The PDK used here is IHP SG13G2 with a modified .lib file: the timing, capacitance and power values were changed, while the .lef, .gds and wire RC files are unchanged. All results below are for the modified .lib, and differ from what the original PDK gives.

<file path="src/rtl/gcd_pkg.sv">
// gcd_pkg: shared message types, client states and a linetrace helper
package gcd_pkg;
  typedef struct packed {
    logic [15:0] a0;
    logic [15:0] b0;
    logic [7:0]  step_a;
    logic [7:0]  step_b;
    logic [15:0] count;
  } gcd_cmd_t;
  typedef struct packed {
    logic [15:0] a;
    logic [15:0] b;
  } gcd_req_t;
  typedef logic [15:0] gcd_resp_t;
  typedef struct packed {
    logic [31:0] sum;
    logic [15:0] max;
  } gcd_result_t;
  typedef enum logic [1:0] {IDLE, RUN, DONE} gcd_client_state_e;
  function automatic string trace(input logic [1:0] st, input logic [15:0] issued, input logic [15:0] received, input int outstanding);
    return $sformatf("%s iss=%0d rcv=%0d out=%0d", st == IDLE ? "IDLE" : st == RUN ? "RUN " : "DONE", issued, received, outstanding);
  endfunction
endpackage

</file>
<file path="src/rtl/gcd_client_if.sv">
// gcd_client_if: val/rdy stream; a transfer fires when val and rdy are both high
interface gcd_client_if #(parameter int W = 32) ();
  logic         val;
  logic         rdy;
  logic [W-1:0] msg;
  modport master (output val, output msg, input rdy);
  modport slave (input val, input msg, output rdy);
endinterface

</file>
<file path="src/rtl/gcd_client_credit.sv">
// gcd_client_credit: in-flight request counter, saturating issue at p_max_outstanding
module gcd_client_credit #(
  parameter int p_max_outstanding = 4,
  localparam int OW = $clog2(p_max_outstanding + 1)
) (
  input  logic          clk,
  input  logic          rst,
  input  logic          clr,
  input  logic          inc,
  input  logic          dec,
  output logic [OW-1:0] count,
  output logic          full
);
  assign full = count == OW'(p_max_outstanding);
  always_ff @(posedge clk) begin
    if (rst || clr) count <= '0;
    else if (inc && !dec) count <= count + OW'(1);
    else if (dec && !inc) count <= count - OW'(1);
  end
endmodule

</file>
<file path="src/rtl/gcd_client.sv">
// gcd_client: turns one batch command into pipelined GCD requests and returns {sum,max}
module gcd_client
  import gcd_pkg::*;
#(
  parameter int p_max_outstanding = 4
) (
  input logic          clk,
  input logic          rst,
  gcd_client_if.slave  cmd,
  gcd_client_if.master req,
  gcd_client_if.slave  resp,
  gcd_client_if.master result
);
  localparam logic [1:0] ST_IDLE = IDLE;
  localparam logic [1:0] ST_RUN = RUN;
  localparam logic [1:0] ST_DONE = DONE;
  localparam int OW = $clog2(p_max_outstanding + 1);
  logic [1:0]    state;
  gcd_cmd_t      nc;
  gcd_resp_t     rmsg;
  logic [7:0]    step_a, step_b;
  logic [15:0]   count, a_cur, b_cur, issued, received, mx;
  logic [31:0]   sum;
  logic [OW-1:0] outstanding;
  logic          full, cmd_fire, req_fire, resp_fire, result_fire;
  assign nc = cmd.msg;
  assign rmsg = resp.msg;
  assign cmd.rdy = state == ST_IDLE;
  assign req.val = state == ST_RUN && issued < count && !full;
  assign req.msg = gcd_req_t'{a: a_cur, b: b_cur};
  assign resp.rdy = state == ST_RUN;
  assign result.val = state == ST_DONE;
  assign result.msg = gcd_result_t'{sum: sum, max: mx};
  assign cmd_fire = cmd.val && cmd.rdy;
  assign req_fire = req.val && req.rdy;
  assign resp_fire = resp.val && resp.rdy;
  assign result_fire = result.val && result.rdy;
  gcd_client_credit #(.p_max_outstanding(p_max_outstanding)) credit (
    .clk(clk),
    .rst(rst),
    .clr(cmd_fire),
    .inc(req_fire),
    .dec(resp_fire),
    .count(outstanding),
    .full(full)
  );
  // cmd fires only in IDLE and req/resp only in RUN, so the updates below never collide
  always_ff @(posedge clk) begin
    if (rst) begin
      state <= ST_IDLE;
      {step_a, step_b, count, a_cur, b_cur, issued, received, mx, sum} <= '0;
    end else begin
      state <= state == ST_IDLE && cmd_fire ? ST_RUN :
               state == ST_RUN && received == count ? ST_DONE :
               state == ST_DONE && result_fire ? ST_IDLE : state;
      if (cmd_fire) begin
        {a_cur, b_cur, step_a, step_b, count} <= nc;
        {issued, received, mx, sum} <= '0;
      end
      if (req_fire) begin
        a_cur <= a_cur + {8'd0, step_a};
        b_cur <= b_cur + {8'd0, step_b};
        issued <= issued + 16'd1;
      end
      if (resp_fire) begin
        sum <= sum + {16'd0, rmsg};
        mx <= rmsg > mx ? rmsg : mx;
        received <= received + 16'd1;
      end
    end
  end
endmodule

</file>
<file path="src/flat_wrapper.sv">
// flat-port wrapper written by rule: the top's interface ports become plain ports
module gcd_client_flat import gcd_pkg::*;
#(
  parameter int p_max_outstanding = 4
)
  (clk, rst, cmd_val, cmd_msg, cmd_rdy, req_val, req_msg, req_rdy, resp_val, resp_msg, resp_rdy, result_val, result_msg, result_rdy);
  gcd_client_if #(.W(64)) cmd_i ();
  gcd_client_if #(.W(32)) req_i ();
  gcd_client_if #(.W(16)) resp_i ();
  gcd_client_if #(.W(48)) result_i ();
  input logic clk;
  input logic rst;
  input wire logic [$bits(cmd_i.val)-1:0] cmd_val;
  input wire logic [$bits(cmd_i.msg)-1:0] cmd_msg;
  output wire logic [$bits(cmd_i.rdy)-1:0] cmd_rdy;
  output wire logic [$bits(req_i.val)-1:0] req_val;
  output wire logic [$bits(req_i.msg)-1:0] req_msg;
  input wire logic [$bits(req_i.rdy)-1:0] req_rdy;
  input wire logic [$bits(resp_i.val)-1:0] resp_val;
  input wire logic [$bits(resp_i.msg)-1:0] resp_msg;
  output wire logic [$bits(resp_i.rdy)-1:0] resp_rdy;
  output wire logic [$bits(result_i.val)-1:0] result_val;
  output wire logic [$bits(result_i.msg)-1:0] result_msg;
  input wire logic [$bits(result_i.rdy)-1:0] result_rdy;
  assign cmd_i.val = cmd_val;
  assign cmd_i.msg = cmd_msg;
  assign cmd_rdy = cmd_i.rdy;
  assign req_val = req_i.val;
  assign req_msg = req_i.msg;
  assign req_i.rdy = req_rdy;
  assign resp_i.val = resp_val;
  assign resp_i.msg = resp_msg;
  assign resp_rdy = resp_i.rdy;
  assign result_val = result_i.val;
  assign result_msg = result_i.msg;
  assign result_i.rdy = result_rdy;
  gcd_client #(.p_max_outstanding(p_max_outstanding)) u_core (.clk(clk), .rst(rst), .cmd(cmd_i), .req(req_i), .resp(resp_i), .result(result_i));
endmodule
</file>
<file path="config.mk">
export PLATFORM = ihp-sg13g2
export DESIGN_NAME = gcd_client_flat
export DESIGN_NICKNAME = d
export VERILOG_FILES = /design/src/rtl/gcd_pkg.sv /design/src/rtl/gcd_client_if.sv /design/src/rtl/gcd_client_credit.sv /design/src/rtl/gcd_client.sv /design/src/flat_wrapper.sv
export SDC_FILE = /design/constraint.sdc
export NUM_CORES = 1
export LEC_CHECK = 0
export BUFFER_PORTS_ARGS = -buffer_cell sg13g2_buf_4
export CAP_MARGIN = 20
export CORE_MARGIN = 18
export CORE_UTILIZATION = 42
export CTS_CLUSTER_DIAMETER = 60
export DETAILED_ROUTE_END_ITERATION = 8
export HOLD_SLACK_MARGIN = 0.12
export LIB_FILES = /design/modified/sg13g2_stdcell_typ_1p20V_25C.lib
export SLEW_MARGIN = 25
export SYNTH_ARGS = -nofsm -noshare
export SYNTH_HDL_FRONTEND = slang
export SYNTH_SLANG_ARGS = --single-unit
</file>
<file path="constraint.sdc">
create_clock -name clk -period 2.2 [get_ports clk]
set_clock_uncertainty 0.15 [all_clocks]
set_input_delay 0.11 -clock clk [delete_from_list [all_inputs] [get_ports clk]]
set_output_delay 0.11 -clock clk [all_outputs]
set_load 0.01 [all_outputs]
</file>
<file path="ihp-sg13g2_excerpts/config.mk">
# Excerpt of ihp-sg13g2/config.mk
# A value set with ?= is a default, which the design's own settings replace.
export DONT_USE_CELLS += \
sg13g2_lgcp_1 \
sg13g2_sighold \
sg13g2_slgcp_1 \
sg13g2_dfrbp_2
export IO_PLACER_V ?= Metal2
export IO_PLACER_H ?= Metal3
export CORE_MARGIN ?= 17.5
export PLACE_DENSITY ?= 0.65
export MIN_ROUTING_LAYER    ?= Metal2
export MAX_ROUTING_LAYER    ?= Metal5
</file>
<file path="ihp-sg13g2_excerpts/tech.lef">
# Excerpt of ihp-sg13g2/lef/sg13g2_tech.lef
LAYER Metal2
  TYPE ROUTING ;
  DIRECTION VERTICAL ;
  PITCH 0.48 ;
  WIDTH 0.20 ;
END Metal2
LAYER Metal3
  TYPE ROUTING ;
  DIRECTION HORIZONTAL ;
  PITCH 0.42 ;
  WIDTH 0.20 ;
END Metal3
LAYER Metal4
  TYPE ROUTING ;
  DIRECTION VERTICAL ;
  PITCH 0.48 ;
  WIDTH 0.20 ;
END Metal4
LAYER Metal5
  TYPE ROUTING ;
  DIRECTION HORIZONTAL ;
  PITCH 0.42 ;
  WIDTH 0.20 ;
END Metal5
# Excerpt of ihp-sg13g2/lef/sg13g2_stdcell.lef
SITE CoreSite
  CLASS CORE ;
  SIZE 0.48 BY 3.78 ;
END CoreSite
</file>
<file path="ihp-sg13g2_excerpts/setRC.tcl">
# Excerpt of ihp-sg13g2/setRC.tcl
# kohm/um and pF/um, for estimates until the routed wires are extracted.
set_layer_rc -layer Metal2 -resistance 2.53519E-03 -capacitance 1.69121E-04
set_layer_rc -layer Metal3 -resistance 1.54329E-03 -capacitance 1.82832E-04
set_layer_rc -layer Metal4 -resistance 6.31424E-04 -capacitance 1.66454E-04
set_layer_rc -layer Metal5 -resistance 6.84051E-04 -capacitance 8.57431E-05
set_wire_rc -signal -resistance 2.07259E-03 -capacitance 1.73072E-04
set_wire_rc -clock -resistance 2.48603E-03 -capacitance 1.44812E-04
</file>
<file path="ihp-sg13g2_excerpts/modified/cells.lib">
/* modified .lib (not the original values) */
/* Excerpt of the modified library that the flow read. It holds, for a selection of cell families,
   the type with the most instances after synthesis of run 1. Some cells of the worst setup path
   after synthesis of run 1 are included. Delay tables are given for some arcs of that path, cut to
   the rows and columns near its slews and loads. Where several tables fit an arc's edges, the
   slowest sets its delay; tables that set no delay on this path are left out. The other tables are
   samples, cut to their first index points. Other cells, attributes and tables are omitted. */
/* /design/modified/sg13g2_stdcell_typ_1p20V_25C.lib (modified) */
library (sg13g2_stdcell_typ_1p20V_25C) {
  delay_model : table_lookup;
  capacitive_load_unit (1,pf);
  leakage_power_unit : "1pW";
  time_unit : "1ns";
  voltage_unit : "1V";
  input_threshold_pct_fall : 50;
  input_threshold_pct_rise : 50;
  nom_voltage : 1.2;
  output_threshold_pct_fall : 50;
  output_threshold_pct_rise : 50;
  slew_lower_threshold_pct_fall : 20;
  slew_lower_threshold_pct_rise : 20;
  slew_upper_threshold_pct_fall : 80;
  slew_upper_threshold_pct_rise : 80;
  power_lut_template (POWER_7x7ds1) {
    variable_1 : input_transition_time;
    variable_2 : total_output_net_capacitance;
  }
  lu_table_template (TIMING_DELAY_7x7ds1) {
    variable_1 : input_net_transition;
    variable_2 : total_output_net_capacitance;
  }
  power_lut_template (passive_POWER_7x1ds1) {
    variable_1 : input_transition_time;
  }
  cell (sg13g2_a21oi_1) {
    area : 9.072;
    cell_leakage_power : 89.2921;
    pin (Y) {
      direction : "output";
      function : "!((A1*A2)+B1)";
      timing () {
        related_pin : "B1";
        timing_sense : negative_unate;
        timing_type : combinational;
        when : "(A1 * !A2)";
        cell_rise (TIMING_DELAY_7x7ds1) {
          index_1 ("0.0186, 0.0966");
          index_2 ("0.001, 0.0234");
          values ( \
            "0.0327463, 0.131633", \
            "0.0528909, 0.157708" \
          );
        }
      }
      internal_power () {
        related_pin : "B1";
        rise_power (POWER_7x7ds1) {
          index_1 ("0.0186, 0.0966, 0.174");
          index_2 ("0.001, 0.0234");
          values ( \
            "0.00171973, 0.00206285", \
            "0.00167415, 0.00187201", \
            "0.00179224, 0.00181331" \
          );
        }
      }
    }
    pin (A1) {
      direction : "input";
      capacitance : 0.00322489;
    }
    pin (A2) {
      direction : "input";
      capacitance : 0.00326295;
    }
    pin (B1) {
      direction : "input";
      capacitance : 0.00307977;
    }
  }
  cell (sg13g2_and2_1) {
    area : 9.072;
    cell_leakage_power : 112.84;
    pin (X) {
      direction : "output";
      function : "(A*B)";
      timing () {
        related_pin : "B";
        timing_sense : positive_unate;
        timing_type : combinational;
        cell_rise (TIMING_DELAY_7x7ds1) {
          index_1 ("0.0186, 0.0966");
          index_2 ("0.001, 0.0234, 0.039");
          values ( \
            "0.0899978, 0.177428, 0.232787", \
            "0.129263, 0.217696, 0.273126" \
          );
        }
      }
    }
    pin (A) {
      direction : "input";
      capacitance : 0.00279682;
    }
    pin (B) {
      direction : "input";
      capacitance : 0.00278973;
    }
  }
  cell (sg13g2_buf_1) {
    area : 7.2576;
    cell_leakage_power : 76.1187;
    pin (X) {
      direction : "output";
      function : "A";
    }
    pin (A) {
      direction : "input";
      capacitance : 0.00181071;
    }
  }
  cell (sg13g2_buf_8) {
    area : 23.5872;
    pin (X) {
      direction : "output";
      function : "A";
      timing () {
        related_pin : "A";
        timing_sense : positive_unate;
        timing_type : combinational;
        cell_rise (TIMING_DELAY_7x7ds1) {
          index_1 ("0.0186, 0.0966");
          index_2 ("0.001, 0.1872, 0.312");
          values ( \
            "0.0558704, 0.128711, 0.172578", \
            "0.0936785, 0.167695, 0.211413" \
          );
        }
      }
    }
    pin (A) {
      direction : "input";
      capacitance : 0.00685262;
    }
  }
  cell (sg13g2_dfrbpq_1) {
    area : 48.9888;
    cell_leakage_power : 439.044;
    pin (Q) {
      direction : "output";
      function : "IQ";
      timing () {
        related_pin : "CLK";
        timing_sense : non_unate;
        timing_type : rising_edge;
        cell_rise (TIMING_DELAY_7x7ds1) {
          index_1 ("0.0186, 0.0966");
          index_2 ("0.001, 0.0234, 0.039");
          values ( \
            "0.190701, 0.270298, 0.323144", \
            "0.236537, 0.316836, 0.369823" \
          );
        }
      }
    }
    pin (CLK) {
      direction : "input";
      capacitance : 0.00282507;
      internal_power () {
        rise_power (passive_POWER_7x1ds1) {
          index_1 ("0.0186, 0.0966, 0.174");
          values ( \
            "0.00784323, 0.00756895, 0.0075877" \
          );
        }
      }
    }
    pin (D) {
      direction : "input";
      capacitance : 0.00144801;
    }
    pin (RESET_B) {
      direction : "input";
      capacitance : 0.00518839;
    }
    ff (IQ,IQN) {
      clear : "RESET_B'";
      clocked_on : "CLK";
      next_state : "D";
    }
  }
  cell (sg13g2_inv_1) {
    area : 5.4432;
    cell_leakage_power : 33.3917;
    pin (Y) {
      direction : "output";
      function : "!(A)";
      timing () {
        related_pin : "A";
        timing_sense : negative_unate;
        timing_type : combinational;
        cell_rise (TIMING_DELAY_7x7ds1) {
          index_1 ("0.0186, 0.0966, 0.174");
          index_2 ("0.001, 0.0234, 0.039");
          values ( \
            "0.0156292, 0.0645216, 0.0973841", \
            "0.0302734, 0.096808, 0.13098", \
            "0.0375891, 0.122383, 0.16054" \
          );
        }
      }
    }
    pin (A) {
      direction : "input";
      capacitance : 0.00229396;
    }
  }
  cell (sg13g2_mux2_1) {
    area : 18.144;
    cell_leakage_power : 258.656;
    pin (X) {
      direction : "output";
      function : "(!S*A0)+(S*A1)";
      timing () {
        related_pin : "A0";
        timing_sense : positive_unate;
        timing_type : combinational;
        cell_rise (TIMING_DELAY_7x7ds1) {
          index_1 ("0.0186, 0.0966, 0.174");
          index_2 ("0.001, 0.0234");
          values ( \
            "0.0738744, 0.139909", \
            "0.107082, 0.173428", \
            "0.12968, 0.196861" \
          );
        }
      }
    }
    pin (A0) {
      direction : "input";
      capacitance : 0.00241908;
    }
    pin (A1) {
      direction : "input";
      capacitance : 0.00250961;
    }
    pin (S) {
      direction : "input";
      capacitance : 0.00439377;
    }
  }
  cell (sg13g2_nand2_1) {
    area : 7.2576;
    cell_leakage_power : 43.0602;
    pin (Y) {
      direction : "output";
      function : "!(A*B)";
      internal_power () {
        related_pin : "B";
        rise_power (POWER_7x7ds1) {
          index_1 ("0.0186, 0.0966");
          index_2 ("0.001, 0.0234");
          values ( \
            "0.00149616, 0.00160932", \
            "0.00137915, 0.00150491" \
          );
        }
      }
    }
    pin (A) {
      direction : "input";
      capacitance : 0.00271277;
    }
    pin (B) {
      direction : "input";
      capacitance : 0.00279943;
    }
  }
  cell (sg13g2_nand3_1) {
    area : 9.072;
    pin (Y) {
      direction : "output";
      function : "!(A*B*C)";
      timing () {
        related_pin : "C";
        timing_sense : negative_unate;
        timing_type : combinational;
        cell_fall (TIMING_DELAY_7x7ds1) {
          index_1 ("0.0186, 0.0966");
          index_2 ("0.001, 0.0234");
          values ( \
            "0.0611517, 0.205989", \
            "0.0886954, 0.239426" \
          );
        }
      }
    }
    pin (A) {
      direction : "input";
      capacitance : 0.00270698;
    }
    pin (B) {
      direction : "input";
      capacitance : 0.00282892;
    }
    pin (C) {
      direction : "input";
      capacitance : 0.00280042;
    }
  }
  cell (sg13g2_nor2_1) {
    area : 7.2576;
    cell_leakage_power : 91.2159;
    pin (Y) {
      direction : "output";
      function : "!(A+B)";
      timing () {
        related_pin : "A";
        timing_sense : negative_unate;
        timing_type : combinational;
        cell_rise (TIMING_DELAY_7x7ds1) {
          index_1 ("0.0186, 0.0966, 0.174");
          index_2 ("0.001, 0.0234");
          values ( \
            "0.0318804, 0.131417", \
            "0.0498641, 0.15507", \
            "0.0596357, 0.175709" \
          );
        }
      }
    }
    pin (A) {
      direction : "input";
      capacitance : 0.00316231;
    }
    pin (B) {
      direction : "input";
      capacitance : 0.00303582;
    }
  }
  cell (sg13g2_o21ai_1) {
    area : 9.072;
    cell_leakage_power : 89.9144;
    pin (Y) {
      direction : "output";
      function : "!((A1+A2)*B1)";
      timing () {
        related_pin : "A2";
        timing_sense : negative_unate;
        timing_type : combinational;
        cell_rise (TIMING_DELAY_7x7ds1) {
          index_1 ("0.0966, 0.174, 0.3294");
          index_2 ("0.001, 0.0234");
          values ( \
            "0.0896553, 0.257032", \
            "0.110713, 0.292531", \
            "0.141093, 0.358522" \
          );
        }
      }
    }
    pin (A1) {
      direction : "input";
      capacitance : 0.00384357;
    }
    pin (A2) {
      direction : "input";
      capacitance : 0.00380828;
    }
    pin (B1) {
      direction : "input";
      capacitance : 0.00365898;
    }
  }
  cell (sg13g2_or2_1) {
    area : 9.072;
    cell_leakage_power : 58.5964;
    pin (X) {
      direction : "output";
      function : "(A+B)";
      timing () {
        related_pin : "A";
        timing_sense : positive_unate;
        timing_type : combinational;
        cell_rise (TIMING_DELAY_7x7ds1) {
          index_1 ("0.0186, 0.0966, 0.174");
          index_2 ("0.001, 0.0234");
          values ( \
            "0.0597487, 0.129681", \
            "0.0991422, 0.16963", \
            "0.124547, 0.195956" \
          );
        }
      }
    }
    pin (A) {
      direction : "input";
      capacitance : 0.00274031;
    }
    pin (B) {
      direction : "input";
      capacitance : 0.0025498;
    }
  }
  cell (sg13g2_tiehi) {
    area : 7.2576;
    cell_leakage_power : 33.6783;
    pin (L_HI) {
      direction : "output";
      function : "1";
    }
  }
  cell (sg13g2_xnor2_1) {
    area : 14.5152;
    cell_leakage_power : 198.662;
    pin (Y) {
      direction : "output";
      function : "!(A^B)";
      timing () {
        related_pin : "A";
        timing_sense : non_unate;
        timing_type : combinational;
        cell_rise (TIMING_DELAY_7x7ds1) {
          index_1 ("0.0186, 0.0966, 0.174");
          index_2 ("0.001, 0.0234");
          values ( \
            "0.0527642, 0.180823", \
            "0.0794797, 0.212026", \
            "0.0960758, 0.238976" \
          );
        }
      }
    }
    pin (A) {
      direction : "input";
      capacitance : 0.00522826;
    }
    pin (B) {
      direction : "input";
      capacitance : 0.00473213;
    }
  }
}
</file>
The following results are with the modified .lib, not the original.
=== Word level (Yosys, flattened, before mapping) ===
Index checks and enable logic that the tools add are counted.

* Register bits after elaboration: 149
* Word-level logic and storage cells: 65

* Reduce and logical (&&, ||, !) cells: 23
* Magnitude comparators: 2
* Muxes and demuxes: 16
* $add $sub $neg: 7
* Equality and inequality tests: 5

{| class="wikitable"
|+ Operators with widths
! operator !! number
|-
| $mux W16 || 9
|-
| $mux W32 || 2
|-
| $add A16 B1 Y16 const B || 2
|-
| $add A16 B8 Y16 || 2
|-
| $add A32 B16 Y32 || 1
|-
| $eq A16 B16 Y1 || 1
|-
| $gt A16 B16 Y1 || 1
|-
| $lt A16 B16 Y1 || 1
|-
| $logic_and A1 B1 Y1 || 11
|-
| $reduce_bool A2 Y1 || 4
|-
| $mux W3 || 2
|-
| $mux W2 || 2
|-
| $add A3 B1 Y3 const B || 1
|-
| $eq A3 B3 Y1 const B || 1
|-
| $logic_not A1 Y1 || 3
|-
| $reduce_bool A3 Y1 || 1
|-
| $sub A3 B1 Y3 const B || 1
|-
| $eq A2 B1 Y1 const B || 1
|-
| $eq A2 B2 Y1 const B || 1
|-
| $logic_not A2 Y1 || 1
|-
| $ne A2 B1 Y1 const B || 1
|-
| $reduce_and A2 Y1 || 1
|-
| $reduce_or A2 Y1 || 1
|-
| $logic_or A1 B1 Y1 || 1
|-
| $mux W1 || 1
|}

=== Logic depth before layout (Yosys ltp) ===
Gate-level depths: netlist of run 1.

* Depth in word-level cells: 8
* Gate-level depth with buffers: 13

=== By module ===
From an unflattened synthesis of run 1, not the netlist that was laid out.

* Cells, all modules: 1316
* Area total of the unflattened synthesis: 18632.5 um^2

{| class="wikitable"
|+ Modules (own cells, without submodules)
! module !! area an instance (um^2) !! cells each !! instances
|-
| gcd_client || 18287.8 || 1295 || 1
|-
| gcd_client_credit || 344.7 || 21 || 1
|}

=== Worst setup path before layout of run 1 ===
No wires, ideal clock.

* Path type: reg2reg
* Start point: reg u_core.issued[3]
* End point: reg u_core.issued[13]
* Setup time: 0.146 ns
* Data required time: 1.904 ns
* Path slack: 0.135 ns
* Path buffers: 4
* Arrival time: 1.769 ns
* Cell stages (with the launch flop): 14
* Path through: dfrbpq_1 -> buf_8 -> and4_1 -> buf_8 -> and4_1 -> buf_8 -> and3_2 -> and2_2 -> and2_1 -> buf_8 -> nand3_1 -> o21ai_1 -> nand2_1 -> a21oi_1

* Cells in the longest elaborated chain, start to end: 5
* Elaborated cells on any way between the ends: 7

{| class="wikitable"
|+ RTL lines
! item !! RTL line !! text
|-
| start: declaration || gcd_client.sv:22 || <nowiki>logic [15:0] count, a_cur, b_cur, issued, received, mx;</nowiki>
|-
| start signal: assignment || gcd_client.sv:63 || <nowiki>issued <= issued + 16'd1;</nowiki>
|-
| $lt A16 B16 Y1 || gcd_client.sv:29 || <nowiki>assign req.val = state == ST_RUN && issued < count && !full;</nowiki>
|-
| $logic_and A1 B1 Y1 (2 in series) || gcd_client.sv:29 ||
|-
| $logic_and A1 B1 Y1 || gcd_client.sv:35 || <nowiki>assign req_fire = req.val && req.rdy;</nowiki>
|-
| $mux W16 or $reduce_bool A2 Y1 (tied branches) || n/a ||
|}

Several ways; a longest one is shown, not always the timed one.
A chain may end at the register's enable or synchronous reset.

=== Final worst setup path of run 1 ===
* Start point: reg u_core.issued[2]
* End point: reg u_core.a_cur[14]

* Cells in the longest elaborated chain, start to end: 5
* Elaborated cells on any way between the ends: 6

{| class="wikitable"
|+ RTL lines
! item !! RTL line !! text
|-
| $lt A16 B16 Y1 (*) || gcd_client.sv:29 ||
|-
| $logic_and A1 B1 Y1 (*) (2 in series) || gcd_client.sv:29 ||
|-
| $logic_and A1 B1 Y1 (*) || gcd_client.sv:35 ||
|-
| $mux W16 or $reduce_bool A2 Y1 (tied branches) || n/a ||
|-
| end signal: assignment || gcd_client.sv:57 || <nowiki>{a_cur, b_cur, step_a, step_b, count} <= nc;</nowiki>
|-
| end signal: assignment || gcd_client.sv:61 || <nowiki>a_cur <= a_cur + {8'd0, step_a};</nowiki>
|-
| end: declaration || gcd_client.sv:22 ||
|}

Every way passes the cells marked *; elsewhere a longest branch is shown, timed or not.

=== The excerpt's cells in the synthesized netlist of run 1 ===
{| class="wikitable"
|+ Cells by type
! library cell !! number !! area of all instances (um^2)
|-
| nand2_1 || 153 || 1110.4
|-
| dfrbpq_1 || 149 || 7299.3
|-
| a21oi_1 || 125 || 1134.0
|-
| buf_1 || 112 || 812.9
|-
| nor2_1 || 102 || 740.3
|-
| o21ai_1 || 99 || 898.1
|-
| nand3_1 || 66 || 598.8
|-
| xnor2_1 || 43 || 624.2
|-
| inv_1 || 43 || 234.1
|-
| and2_1 || 41 || 372.0
|-
| mux2_1 || 33 || 598.8
|-
| or2_1 || 30 || 272.2
|-
| buf_8 || 13 || 306.6
|-
| tiehi || 1 || 7.3
|-
| types not in the excerpt (22) || 306 || 3443.9
|-
| total || 1316 || 18452.6
|}

=== Worst setup path after synthesis of run 1, arc by arc ===
No wires, ideal clock.

* Path type: reg2reg
* Launch clock arrival: 0.0000 ns

{| class="wikitable"
|+ Arcs
! library cell !! arc !! edges !! slew at the input (ns) !! fanout !! output load (pF) !! arc delay (ns) !! arrival at the output (ns)
|-
| dfrbpq_1 || CLK->Q || rise->rise || 0.0000 || 1 || 0.0070 || 0.2009 || 0.2009
|-
| buf_8 || A->X || rise->rise || 0.0489 || 5 || 0.0140 || 0.0756 || 0.2766
|-
| and4_1 || D->X || rise->rise || 0.0220 || 1 || 0.0070 || 0.2070 || 0.4836
|-
| buf_8 || A->X || rise->rise || 0.0686 || 6 || 0.0183 || 0.0869 || 0.5705
|-
| and4_1 || D->X || rise->rise || 0.0250 || 1 || 0.0070 || 0.2083 || 0.7788
|-
| buf_8 || A->X || rise->rise || 0.0685 || 5 || 0.0160 || 0.0860 || 0.8648
|-
| and3_2 || C->X || rise->rise || 0.0239 || 3 || 0.0098 || 0.1831 || 1.0480
|-
| and2_2 || B->X || rise->rise || 0.0600 || 3 || 0.0098 || 0.1514 || 1.1994
|-
| and2_1 || B->X || rise->rise || 0.0501 || 1 || 0.0070 || 0.1292 || 1.3286
|-
| buf_8 || A->X || rise->rise || 0.0550 || 5 || 0.0156 || 0.0793 || 1.4079
|-
| nand3_1 || C->Y || rise->fall || 0.0231 || 3 || 0.0124 || 0.1368 || 1.5447
|-
| o21ai_1 || A2->Y || fall->rise || 0.1338 || 1 || 0.0029 || 0.1146 || 1.6593
|-
| nand2_1 || B->Y || rise->fall || 0.0846 || 1 || 0.0030 || 0.0697 || 1.7291
|-
| a21oi_1 || B1->Y || fall->rise || 0.0396 || 1 || 0.0014 || 0.0401 || 1.7692
|}

* Arrival time: 1.7692 ns
* Data required time: 1.9042 ns
* Path slack: 0.1351 ns

The following results are with the modified .lib, not the original.
==> results of run 1 <==
worst min-delay path, stage by stage:
cell and delay [ns]:
dlygate4sd3_1 0.36, buf_4 0.07, nand2_1 0.03, a21oi_1 0.04
stage by stage:
step	power [mW]	hold WS (ns)	util, %
final	6.56	0.160	56.8
after CTS	6.58	0.137	56.5
after detailed placement	3.55	0.132	49.4
after global placement	3.54	0.131	49.4
after floorplan	3.23	0.0643	-
after global routing	6.83	0.123	56.8
report_power, final:
part	total (mW)	switching (mW)	internal [mW]
registers	2.79	0.0877	2.70
logic	0.833	0.475	0.358
clock network	2.93	0.951	1.98
area by class of cell:
class                           instances  area share [%]
Clock buffer                           60            6.74
Inverter                               43           0.948
Multi-Input combinational cell        978            38.8
Sequential cell                       149            29.6
Tie cell                              149            4.38
Timing Repair Buffer                  382            19.5
cell usage in the layout (no fill, tap or decap), drive strengths merged:
master / netlist / routed
nand2: 153 / 153
nand4: 29 / 29
nor4: 11 / 11
dfrbpq: 149 / 149
dlygate4sd3: 0 / 89
a22oi: 43 / 43
and4: 12 / 12
or3: 5 / 5
nor3: 27 / 27
nand3: 66 / 66
or2: 30 / 30
nand3b: 16 / 16
or4: 7 / 7
nand2b: 32 / 32
nor2b: 39 / 39
mux2: 33 / 33
inv: 43 / 43
and3: 14 / 14
a21o: 14 / 14
buf: 145 / 353
xnor2: 43 / 43
xor2: 11 / 11
o21ai: 99 / 99
a21oi: 126 / 126
and2: 42 / 42
tiehi: 1 / 149
nor2: 102 / 102
a221oi: 24 / 24
worst min path at each step:
stage / slack (ns) / end / cells past startpoint / start
finish: 0.16 / u_core.count[9]$_SDFFE_PP0P_ / 4 / cmd_msg[9]
global placement: 0.13 / u_core.step_b[4]$_SDFFE_PP0P_ / 3 / cmd_msg[20]
floorplan: 0.06 / u_core.a_cur[12]$_SDFFE_PP0P_ / 2 / cmd_msg[60]
global route: 0.12 / u_core.count[9]$_SDFFE_PP0P_ / 4 / cmd_msg[9]
CTS: 0.14 / u_core.step_b[1]$_SDFFE_PP0P_ / 4 / cmd_msg[17]
detailed placement: 0.13 / u_core.step_a[0]$_SDFFE_PP0P_ / 3 / cmd_msg[24]
cells by family (layout without fill, tap and decap cells):
family | Yosys count | after routing | synth area share (%)
buffers and inverters | 188 | 485 | 8.47
xor gates and xnor gates | 54 | 54 | 4.25
AOI/OAI and AO/OA | 306 | 306 | 16.5
muxes | 33 | 33 | 3.24
other | 1 | 149 | 0.0393
and+or+nand+nor | 585 | 585 | 28.0
DFF | 149 | 149 | 39.6
registers in the layout (all words and copies together), names as in the netlist:
name                 cells
u_core.received         16
u_core.b_cur            16
u_core.step_a            8
u_core.mx               16
u_core.step_b            8
u_core.issued           16
u_core.a_cur            16
u_core.sum              32
u_core.count            16
u_core.state             2
u_core.credit.count      3
repair_timing:
action	CTS	global route
setup buffers	0	9
setup endpoints to repair	0	26
hold buffers	86	3
gates resized for setup	0	9
hold endpoints to repair	115	3
routing by layer:
layer   part of all wire [%]  up-vias  track usage, %
Metal5                     0        -               0
Metal4                   2.8        0               0
Metal3                    44      209            14.4
Metal2                    53     4541            24.3
Metal1                     -     5363               -
==> impl_metrics.json, run 1 <==
{
  "tapCellCount": 0,
  "synthTopCellsByArea": "dfrbpq_1 (40%), a21oi_1 (6.1%), nand2_1 (6.0%)",
  "drv_cap": 0,
  "wl_metal4_um": 1220,
  "core-area_sq_um": 43500,
  "finalCritPeriodShare_pct": 93.5,
  "portBuffers": 169,
  "crit_buf_inv": 2,
  "synth_area_leader_cell": "dfrbpq_1",
  "ff2ff_setup_slack_ns": 0.14,
  "via_per_inst": 5.74,
  "hold_violations": 0,
  "gp_congestion": 0.539,
  "drive_gt1_share_pct": 14.3,
  "synth_flop_cell": "dfrbpq_1",
  "grt.overflow.total": 0,
  "tightestPinTransition_ns": 0.324,
  "synthesis.area_sq_um": 18500,
  "r2r-end": "u_core.a_cur[14]$_SDFFE_PP0P_",
  "critPathLaunch": "u_core.issued[2]$_SDFFE_PP0P_",
  "drc": 0,
  "clock_path_buffers": 3,
  "antenna_found_initial": 0,
  "dp_hpwl_um": 33400,
  "clkLatencyLatePin_ns": 0.36,
  "grtUsageTotal_pct": 9.39,
  "clkSlewWorstSetupHoldPaths_ns": 0.03,
  "yosysMostFrequentCell": "nand2_1",
  "slew_violations": 0,
  "wl_um": 43200,
  "crit_cells": 11,
  "cts.sinks": 149,
  "seq_area_sq_um": 7300,
  "cts-root-buf": "buf_8",
  "synth_cell_types": 36,
  "dr.pass1.iters": 5,
  "period_needed_ns": 2.06,
  "seq_area_frac_synth_pct": 39.6,
  "final_area_sq_um": 24700,
  "timing_worst_setup_path_type": "reg -> reg",
  "row_count": 55,
  "fin_nets": 1838,
  "start_kind": "register",
  "cts_max_level": 5,
  "die_h_um": 246,
  "hold_path.class": "in -> reg",
  "wire_per_inst_um": 24.5,
  "wl_metal2_um": 23000,
  "ant_nets": 0,
  "cts_tree": "done",
  "synth_top_cell_area_share_pct": 39.6,
  "violations": "fanout limit",
  "timing.fmax_mhz": 486,
  "grt_max_degree": 17,
  "place_area_sq_um": 21500,
  "outcome": "finished with violations",
  "fin_cells": 1761,
  "dr_wl_metal3_um": 18900,
  "setup_ws_ns": 0.142,
  "multi_input_area_sq_um": 9590,
  "grt_pass1_wl_um": 67900,
  "p_leak_nw": 834,
  "num_vias": 10100,
  "setup_violations": 0,
  "area_delta_synth_final_pct": 33.8,
  "crit_chain": "nand2b_1, a21o_1, a21o_1, a221oi_1, o21ai_1, buf_2, buf_1, nor3_1, nand4_1, o21ai_1, and4_1",
  "die_w_um": 246,
  "die_area_sq_um": 60300,
  "end_kind": "register",
  "crit_required_ns": 2.23,
  "fillers": 2436,
  "ys_seq_elements": 149,
  "cp-endpoint": "u_core.a_cur[14]$_SDFFE_PP0P_",
  "synthTopCellsByCount": "nand2_1 (153), dfrbpq_1 (149), a21oi_1 (125), buf_1 (112), nor2_1 (102)",
  "post-place-ws_ns": 0.101,
  "drv_fanout": 1,
  "fin_tns_setup_ns": 0,
  "syn_inst": 1316,
  "ir_drop_uv": 7210,
  "reg2reg_from": "u_core.issued[2]$_SDFFE_PP0P_",
  "critPathSlowestCell": "dfrbpq_1",
  "crit_path_max_incr_delay_ns": 0.27,
  "path_delay_family": "simple AND/OR/NAND/NOR gates",
  "r2r_cells": 11,
  "synth_warnings": 1,
  "syn_avg_cell_area_sq_um": 14.0,
  "slew_headroom_pct": 87.1,
  "cts_buffers": 49,
  "arrival_ns": 2.09,
  "p_per_area_nw_per_um2": 265,
  "grt_pass1_vias": 10100,
  "worst-path-max-fanout": 6,
  "dp_cells": 1603,
  "dr.first_iter.drc_count": 571,
  "antennaDiodeCount": 0,
  "ioPinCount": 170,
  "initial_core_util_pct": 42.4
}
No activity file was read; power rests on OpenSTA's default activity.
==> run 2, diff against run 1 <==
- BUFFER_PORTS_ARGS: -buffer_cell sg13g2_buf_4 -> -buffer_cell sg13g2_buf_2
The following results are with the modified .lib, not the original.
==> run 2 against run 1 <==
  * The flow still finishes with violations (fanout limit)
  * Setup slack lost 0.0078 ns
  * Critical path depth shrank 2
  * Cell count grew 0.23%
  * Sequential share of layout area grew 1.1 points
  * First-iteration DRC count grew 25%
  * Via count grew 1.3%
  * Non-clock buffer count grew 4
  * Count of clock-buffer cells in the layout is the same
  * Combinational power shrank 5.8%
  * Flip-flop and latch count is the same
  * Cell area shrank 3.5%
  * Global-route usage is essentially flat
  * Largest power group unchanged
==> impl_metrics.json, run 2 (synthesis gave the netlist of run 1 again) <==
{
  "outcome": "finished with violations",
  "violations": "fanout limit",
  "drc": 0,
  "reg2reg_from": "u_core.received[1]$_SDFFE_PP0P_",
  "row_count": 55,
  "cts_buffers": 49,
  "arrival_ns": 2.11,
  "ioPinCount": 170,
  "grt_pass1_vias": 10200,
  "period_needed_ns": 2.07,
  "cts_tree": "done",
  "fillers": 2519,
  "seq_area_sq_um": 7300,
  "grtUsageTotal_pct": 9.37,
  "initial_core_util_pct": 42.4,
  "r2r-end": "u_core.received[15]$_SDFFE_PP0P_",
  "slew_headroom_pct": 85.5,
  "tapCellCount": 0,
  "drive_gt1_share_pct": 14.4,
  "p_total_mw": 6.47,
  "r2r_cells": 9,
  "tightestPinTransition_ns": 0.363,
  "dp_cells": 1605,
  "clkSlewWorstSetupHoldPaths_ns": 0.03,
  "timing_worst_setup_path_type": "reg -> reg",
  "antennaDiodeCount": 0,
  "drv_fanout": 1,
  "fin_nets": 1842,
  "cts_max_level": 5,
  "final_area_sq_um": 23800,
  "multi_input_area_sq_um": 9590,
  "ff2ff_setup_slack_ns": 0.13,
  "num_vias": 10200,
  "finalCritPeriodShare_pct": 93.9,
  "worst-path-max-fanout": 5,
  "die_area_sq_um": 60300,
  "hold_path.class": "in -> reg",
  "drv_cap": 0,
  "grt_pass1_wl_um": 67700,
  "fin_tns_setup_ns": 0,
  "clkLatencyLatePin_ns": 0.34,
  "wire_per_inst_um": 24.5,
  "cts-root-buf": "buf_8",
  "post-place-ws_ns": 0.0591,
  "largest_reg_flops": 32,
  "die_h_um": 246,
  "antenna_found_initial": 0,
  "grt.overflow.total": 0,
  "portBuffers": 169,
  "clock_path_buffers": 3,
  "worstHoldStart": "cmd_msg[13]",
  "ant_nets": 0,
  "fin_cells": 1765,
  "timing.fmax_mhz": 484,
  "crit_required_ns": 2.24,
  "end_kind": "register",
  "largest_register": "u_core.sum",
  "core-area_sq_um": 43500,
  "slew_violations": 0,
  "area_delta_synth_final_pct": 29.2,
  "p_per_area_nw_per_um2": 271,
  "ir_drop_uv": 5610,
  "dr.first_iter.drc_count": 713,
  "dr.pass1.iters": 5,
  "final_common_cell": "buf_2",
  "hold_violations": 0,
  "hold_end": "u_core.count[13]$_SDFFE_PP0P_",
  "gp_congestion": 0.540,
  "via_per_inst": 5.80,
  "wl_um": 43300,
  "grt_max_degree": 17,
  "die_w_um": 246,
  "place_area_sq_um": 20600,
  "cts.sinks": 149,
  "setup_ws_ns": 0.134,
  "rsz0062_at_grt": "false",
  "p_leak_nw": 845,
  "start_kind": "register",
  "setup_violations": 0,
  "dp_hpwl_um": 33200,
  "final_cell_mix": "buf_2 (182), nand2_1 (152), tiehi (149), dfrbpq_1 (148), a21oi_1 (125)",
  "hold_path_depth": 4
}
run 2: cell count changes in the layout (fill, tap and decap cells not counted):
| cell | change |
|---|---|
| dfrbpq_1 | +2 |
| buf_1 | -4 |
| and2_2 | -3 |
| and3_2 | -1 |
| dlygate4sd3_1 | +2 |
| and2_1 | +3 |
| nand2_2 | +1 |
| dfrbpq_2 | -2 |
| or2_2 | +1 |
| nand2_1 | -1 |
| buf_2 | +174 |
| or2_1 | -1 |
| and3_1 | +1 |
| buf_4 | -168 |
run 2: report_power, final:
group | internal, mW | switching [mW] | total, mW
clock | 1.98 | 0.917 | 2.90
sequential | 2.70 | 0.0850 | 2.79
combinational | 0.312 | 0.472 | 0.785
run 2: final cells by class:
cell class                      count  share of cell area [%]
Timing Repair Buffer              386                    16.6
Multi-Input combinational cell    978                    40.2
Inverter                           43                   0.982
Clock buffer                       60                    6.98
Tie cell                          149                    4.54
Sequential cell                   149                    30.6
run 2: worst max-delay path by stage:
| stage | from | to | slack [ns] | cells past startpoint |
|---|---|---|---|---|
| 2_1_floorplan | u_core.issued[3]$_SDFFE_PP0P_ | u_core.issued[13]$_SDFFE_PP0P_ | 0.14 | 13 |
| 3_3_place_gp | u_core.issued[4]$_SDFFE_PP0P_ | u_core.issued[4]$_SDFFE_PP0P_ | 0.15 | 11 |
| 3_5_place_dp | u_core.count[14]$_SDFFE_PP0P_ | u_core.issued[7]$_SDFFE_PP0P_ | 0.06 | 11 |
| 4_1_cts | u_core.count[14]$_SDFFE_PP0P_ | u_core.issued[7]$_SDFFE_PP0P_ | 0.03 | 11 |
| 5_1_grt | u_core.count[14]$_SDFFE_PP0P_ | u_core.a_cur[8]$_SDFFE_PP0P_ | 0.001 | 12 |
| 6_report | u_core.received[1]$_SDFFE_PP0P_ | u_core.received[15]$_SDFFE_PP0P_ | 0.13 | 9 |
run 2: metrics by stage:
| step | hold WS (ns) | utilization (%) |
|---|---|---|
| floorplan | 0.0643 | - |
| global placement | 0.129 | 47.4 |
| detailed placement | 0.132 | 47.4 |
| CTS | 0.136 | 54.6 |
| global route | 0.130 | 54.8 |
| finish | 0.162 | 54.8 |
run 2: timing repair:
item,in CTS,in global routing
gates resized for setup,0,7
hold buffers,91,0
setup buffers,0,9
endpoints found under the setup margin,0,36
endpoints found under the hold margin,112,0
run 2: layer usage:
metal	GRT usage (%)	vias to the layer above	wire length, um
Metal5	0	-	4
Metal4	0.0216	2	1300
Metal3	14.7	236	19200
Metal2	23.8	4627	22800
Metal1	-	5375	-
run 2: critical path, cell delays in order (launching register included):
cell      delay [ns]
dfrbpq_1        0.28
and2_1          0.18
and4_2          0.30
nand2_1         0.11
nor2_1          0.11
and4_1          0.24
and2_2          0.19
nand4_1         0.17
or2_1           0.15
a21oi_1         0.05
==> run 3, diff against run 2 <==
- RECOVER_POWER: default -> 100
The following results are with the modified .lib, not the original.
==> run 3 against run 2 <==
  * The run still ends with fanout limit unresolved
  * Setup slack better by 0.0038 ns
  * Clock power hardly changed
  * Combinational power is 2% lower
  * Sequential power hardly changed
  * First-iteration DRC count is 9.1% lower
  * Register-to-register slack hardly changed
  * Die area stayed put
  * Global-route usage stayed put
  * Cell area is 0.70% lower
  * Cell count stayed put
  * Core utilization is 0.38 points lower
  * Critical path type unchanged
  * Largest power group unchanged
==> impl_metrics.json, run 3 (synthesis gave the netlist of run 1 again) <==
{
  "outcome": "finished with violations",
  "violations": "fanout limit",
  "dr.pass1.iters": 6,
  "hold-worst-slack_ns": 0.162,
  "num_vias": 10300,
  "period_needed_ns": 2.06,
  "p_total_mw": 6.46,
  "end_kind": "register",
  "fin_tns_setup_ns": 0,
  "arrival_ns": 2.11,
  "ir_drop_uv": 5720,
  "cts_max_level": 5,
  "die_h_um": 246,
  "r2r_cells": 9,
  "multi_input_area_sq_um": 9590,
  "drive_gt1_share_pct": 9.29,
  "setup_violations": 0,
  "setup_ws_ns": 0.138,
  "grt_max_degree": 17,
  "die_area_sq_um": 60300,
  "worstHoldStart": "cmd_msg[9]",
  "clock_path_buffers": 3,
  "cts_buffers": 49,
  "place_area_sq_um": 20600,
  "cts_tree": "done",
  "drc": 0,
  "critPathLaunch": "u_core.received[1]$_SDFFE_PP0P_",
  "grt.overflow.total": 0,
  "crit_required_ns": 2.24,
  "rsz0062_at_grt": "false",
  "grtUsageTotal_pct": 9.37,
  "core-area_sq_um": 43500,
  "fin_cells": 1765,
  "dp_hpwl_um": 33200,
  "via_per_inst": 5.81,
  "hold_end": "u_core.count[9]$_SDFFE_PP0P_",
  "area_delta_synth_final_pct": 28.3,
  "r2r-end": "u_core.received[15]$_SDFFE_PP0P_",
  "antenna_found_initial": 0,
  "hold_violations": 0,
  "dp_cells": 1605,
  "hold_path_depth": 4,
  "grt_pass1_wl_um": 67700,
  "clkLatencyLatePin_ns": 0.34,
  "final_core_util_pct": 54.4,
  "tapCellCount": 0,
  "gp_congestion": 0.540,
  "timing_worst_setup_path_type": "reg -> reg",
  "grt_pass1_vias": 10200,
  "reg2reg_from": "u_core.received[1]$_SDFFE_PP0P_",
  "initial_core_util_pct": 42.4,
  "die_w_um": 246,
  "row_count": 55,
  "ant_nets": 0,
  "final_cell_mix": "buf_1 (199), nand2_1 (152), tiehi (149), dfrbpq_1 (148), a21oi_1 (125)",
  "post-place-ws_ns": 0.0591,
  "final_common_cell": "buf_1",
  "tightestPinTransition_ns": 0.367,
  "cts-root-buf": "buf_8",
  "largest_register": "u_core.sum",
  "worst-path-max-fanout": 5,
  "clkSlewWorstSetupHoldPaths_ns": 0.03,
  "finalCritPeriodShare_pct": 93.7,
  "hold_path.class": "in -> reg",
  "largest_reg_flops": 32,
  "start_kind": "register",
  "timing.fmax_mhz": 485,
  "dr.first_iter.drc_count": 648,
  "cts.sinks": 149,
  "slew_violations": 0,
  "p_leak_nw": 844,
  "final_area_sq_um": 23700,
  "fillers": 2558,
  "ioPinCount": 170,
  "wl_um": 43300,
  "p_per_area_nw_per_um2": 273,
  "drv_cap": 0,
  "antennaDiodeCount": 0,
  "slew_headroom_pct": 85.3,
  "wire_per_inst_um": 24.5,
  "fin_nets": 1842,
  "ff2ff_setup_slack_ns": 0.14,
  "portBuffers": 169,
  "seq_area_sq_um": 7300,
  "drv_fanout": 1
}
[run 3: report_power, final]
| group | internal (mW) | switching [mW] |
|---|---|---|
| sequential | 2.70 | 0.0842 |
| combinational | 0.300 | 0.471 |
| clock | 1.98 | 0.924 |
| total | 4.98 | 1.48 |
[run 3: final cells by class]
class / instances / share of cell area (%)
Sequential cell: 149 / 30.8
Clock buffer: 60 / 7.03
Timing Repair Buffer: 386 / 16.1
Inverter: 43 / 0.989
Multi-Input combinational cell: 978 / 40.5
Tie cell: 149 / 4.57
[run 3: what timing repair did]
| item | 4_1_cts | 5_1_grt |
|---|---|---|
| setup endpoints to repair | 0 | 36 |
| hold buffers | 91 | 0 |
| setup buffers | 0 | 9 |
| endpoints found under the hold margin | 112 | 0 |
| resized for setup | 0 | 7 |
[run 3: how the worst max path moves through the flow]
| stage | to |
|---|---|
| floorplan | u_core.issued[13]$_SDFFE_PP0P_ |
| global placement | u_core.issued[4]$_SDFFE_PP0P_ |
| detailed placement | u_core.issued[7]$_SDFFE_PP0P_ |
| CTS | u_core.issued[7]$_SDFFE_PP0P_ |
| global route | u_core.a_cur[8]$_SDFFE_PP0P_ |
| finish | u_core.received[15]$_SDFFE_PP0P_ |
[run 3: metal layers]
metal,vias up,global-route usage (%),routed length (um)
Metal1,5373,-,-
Metal2,4630,23.8,22600
Metal3,258,14.7,19300
Metal4,0,0.0216,1460
Metal5,-,0,0
[run 3: critical path: stages (launching register included)]
cell	delay, ns
dfrbpq_1	0.27
and2_1	0.18
and4_2	0.30
nand2_1	0.12
nor2_1	0.11
and4_1	0.24
and2_2	0.19
nand4_1	0.17
or2_1	0.15
a21oi_1	0.05
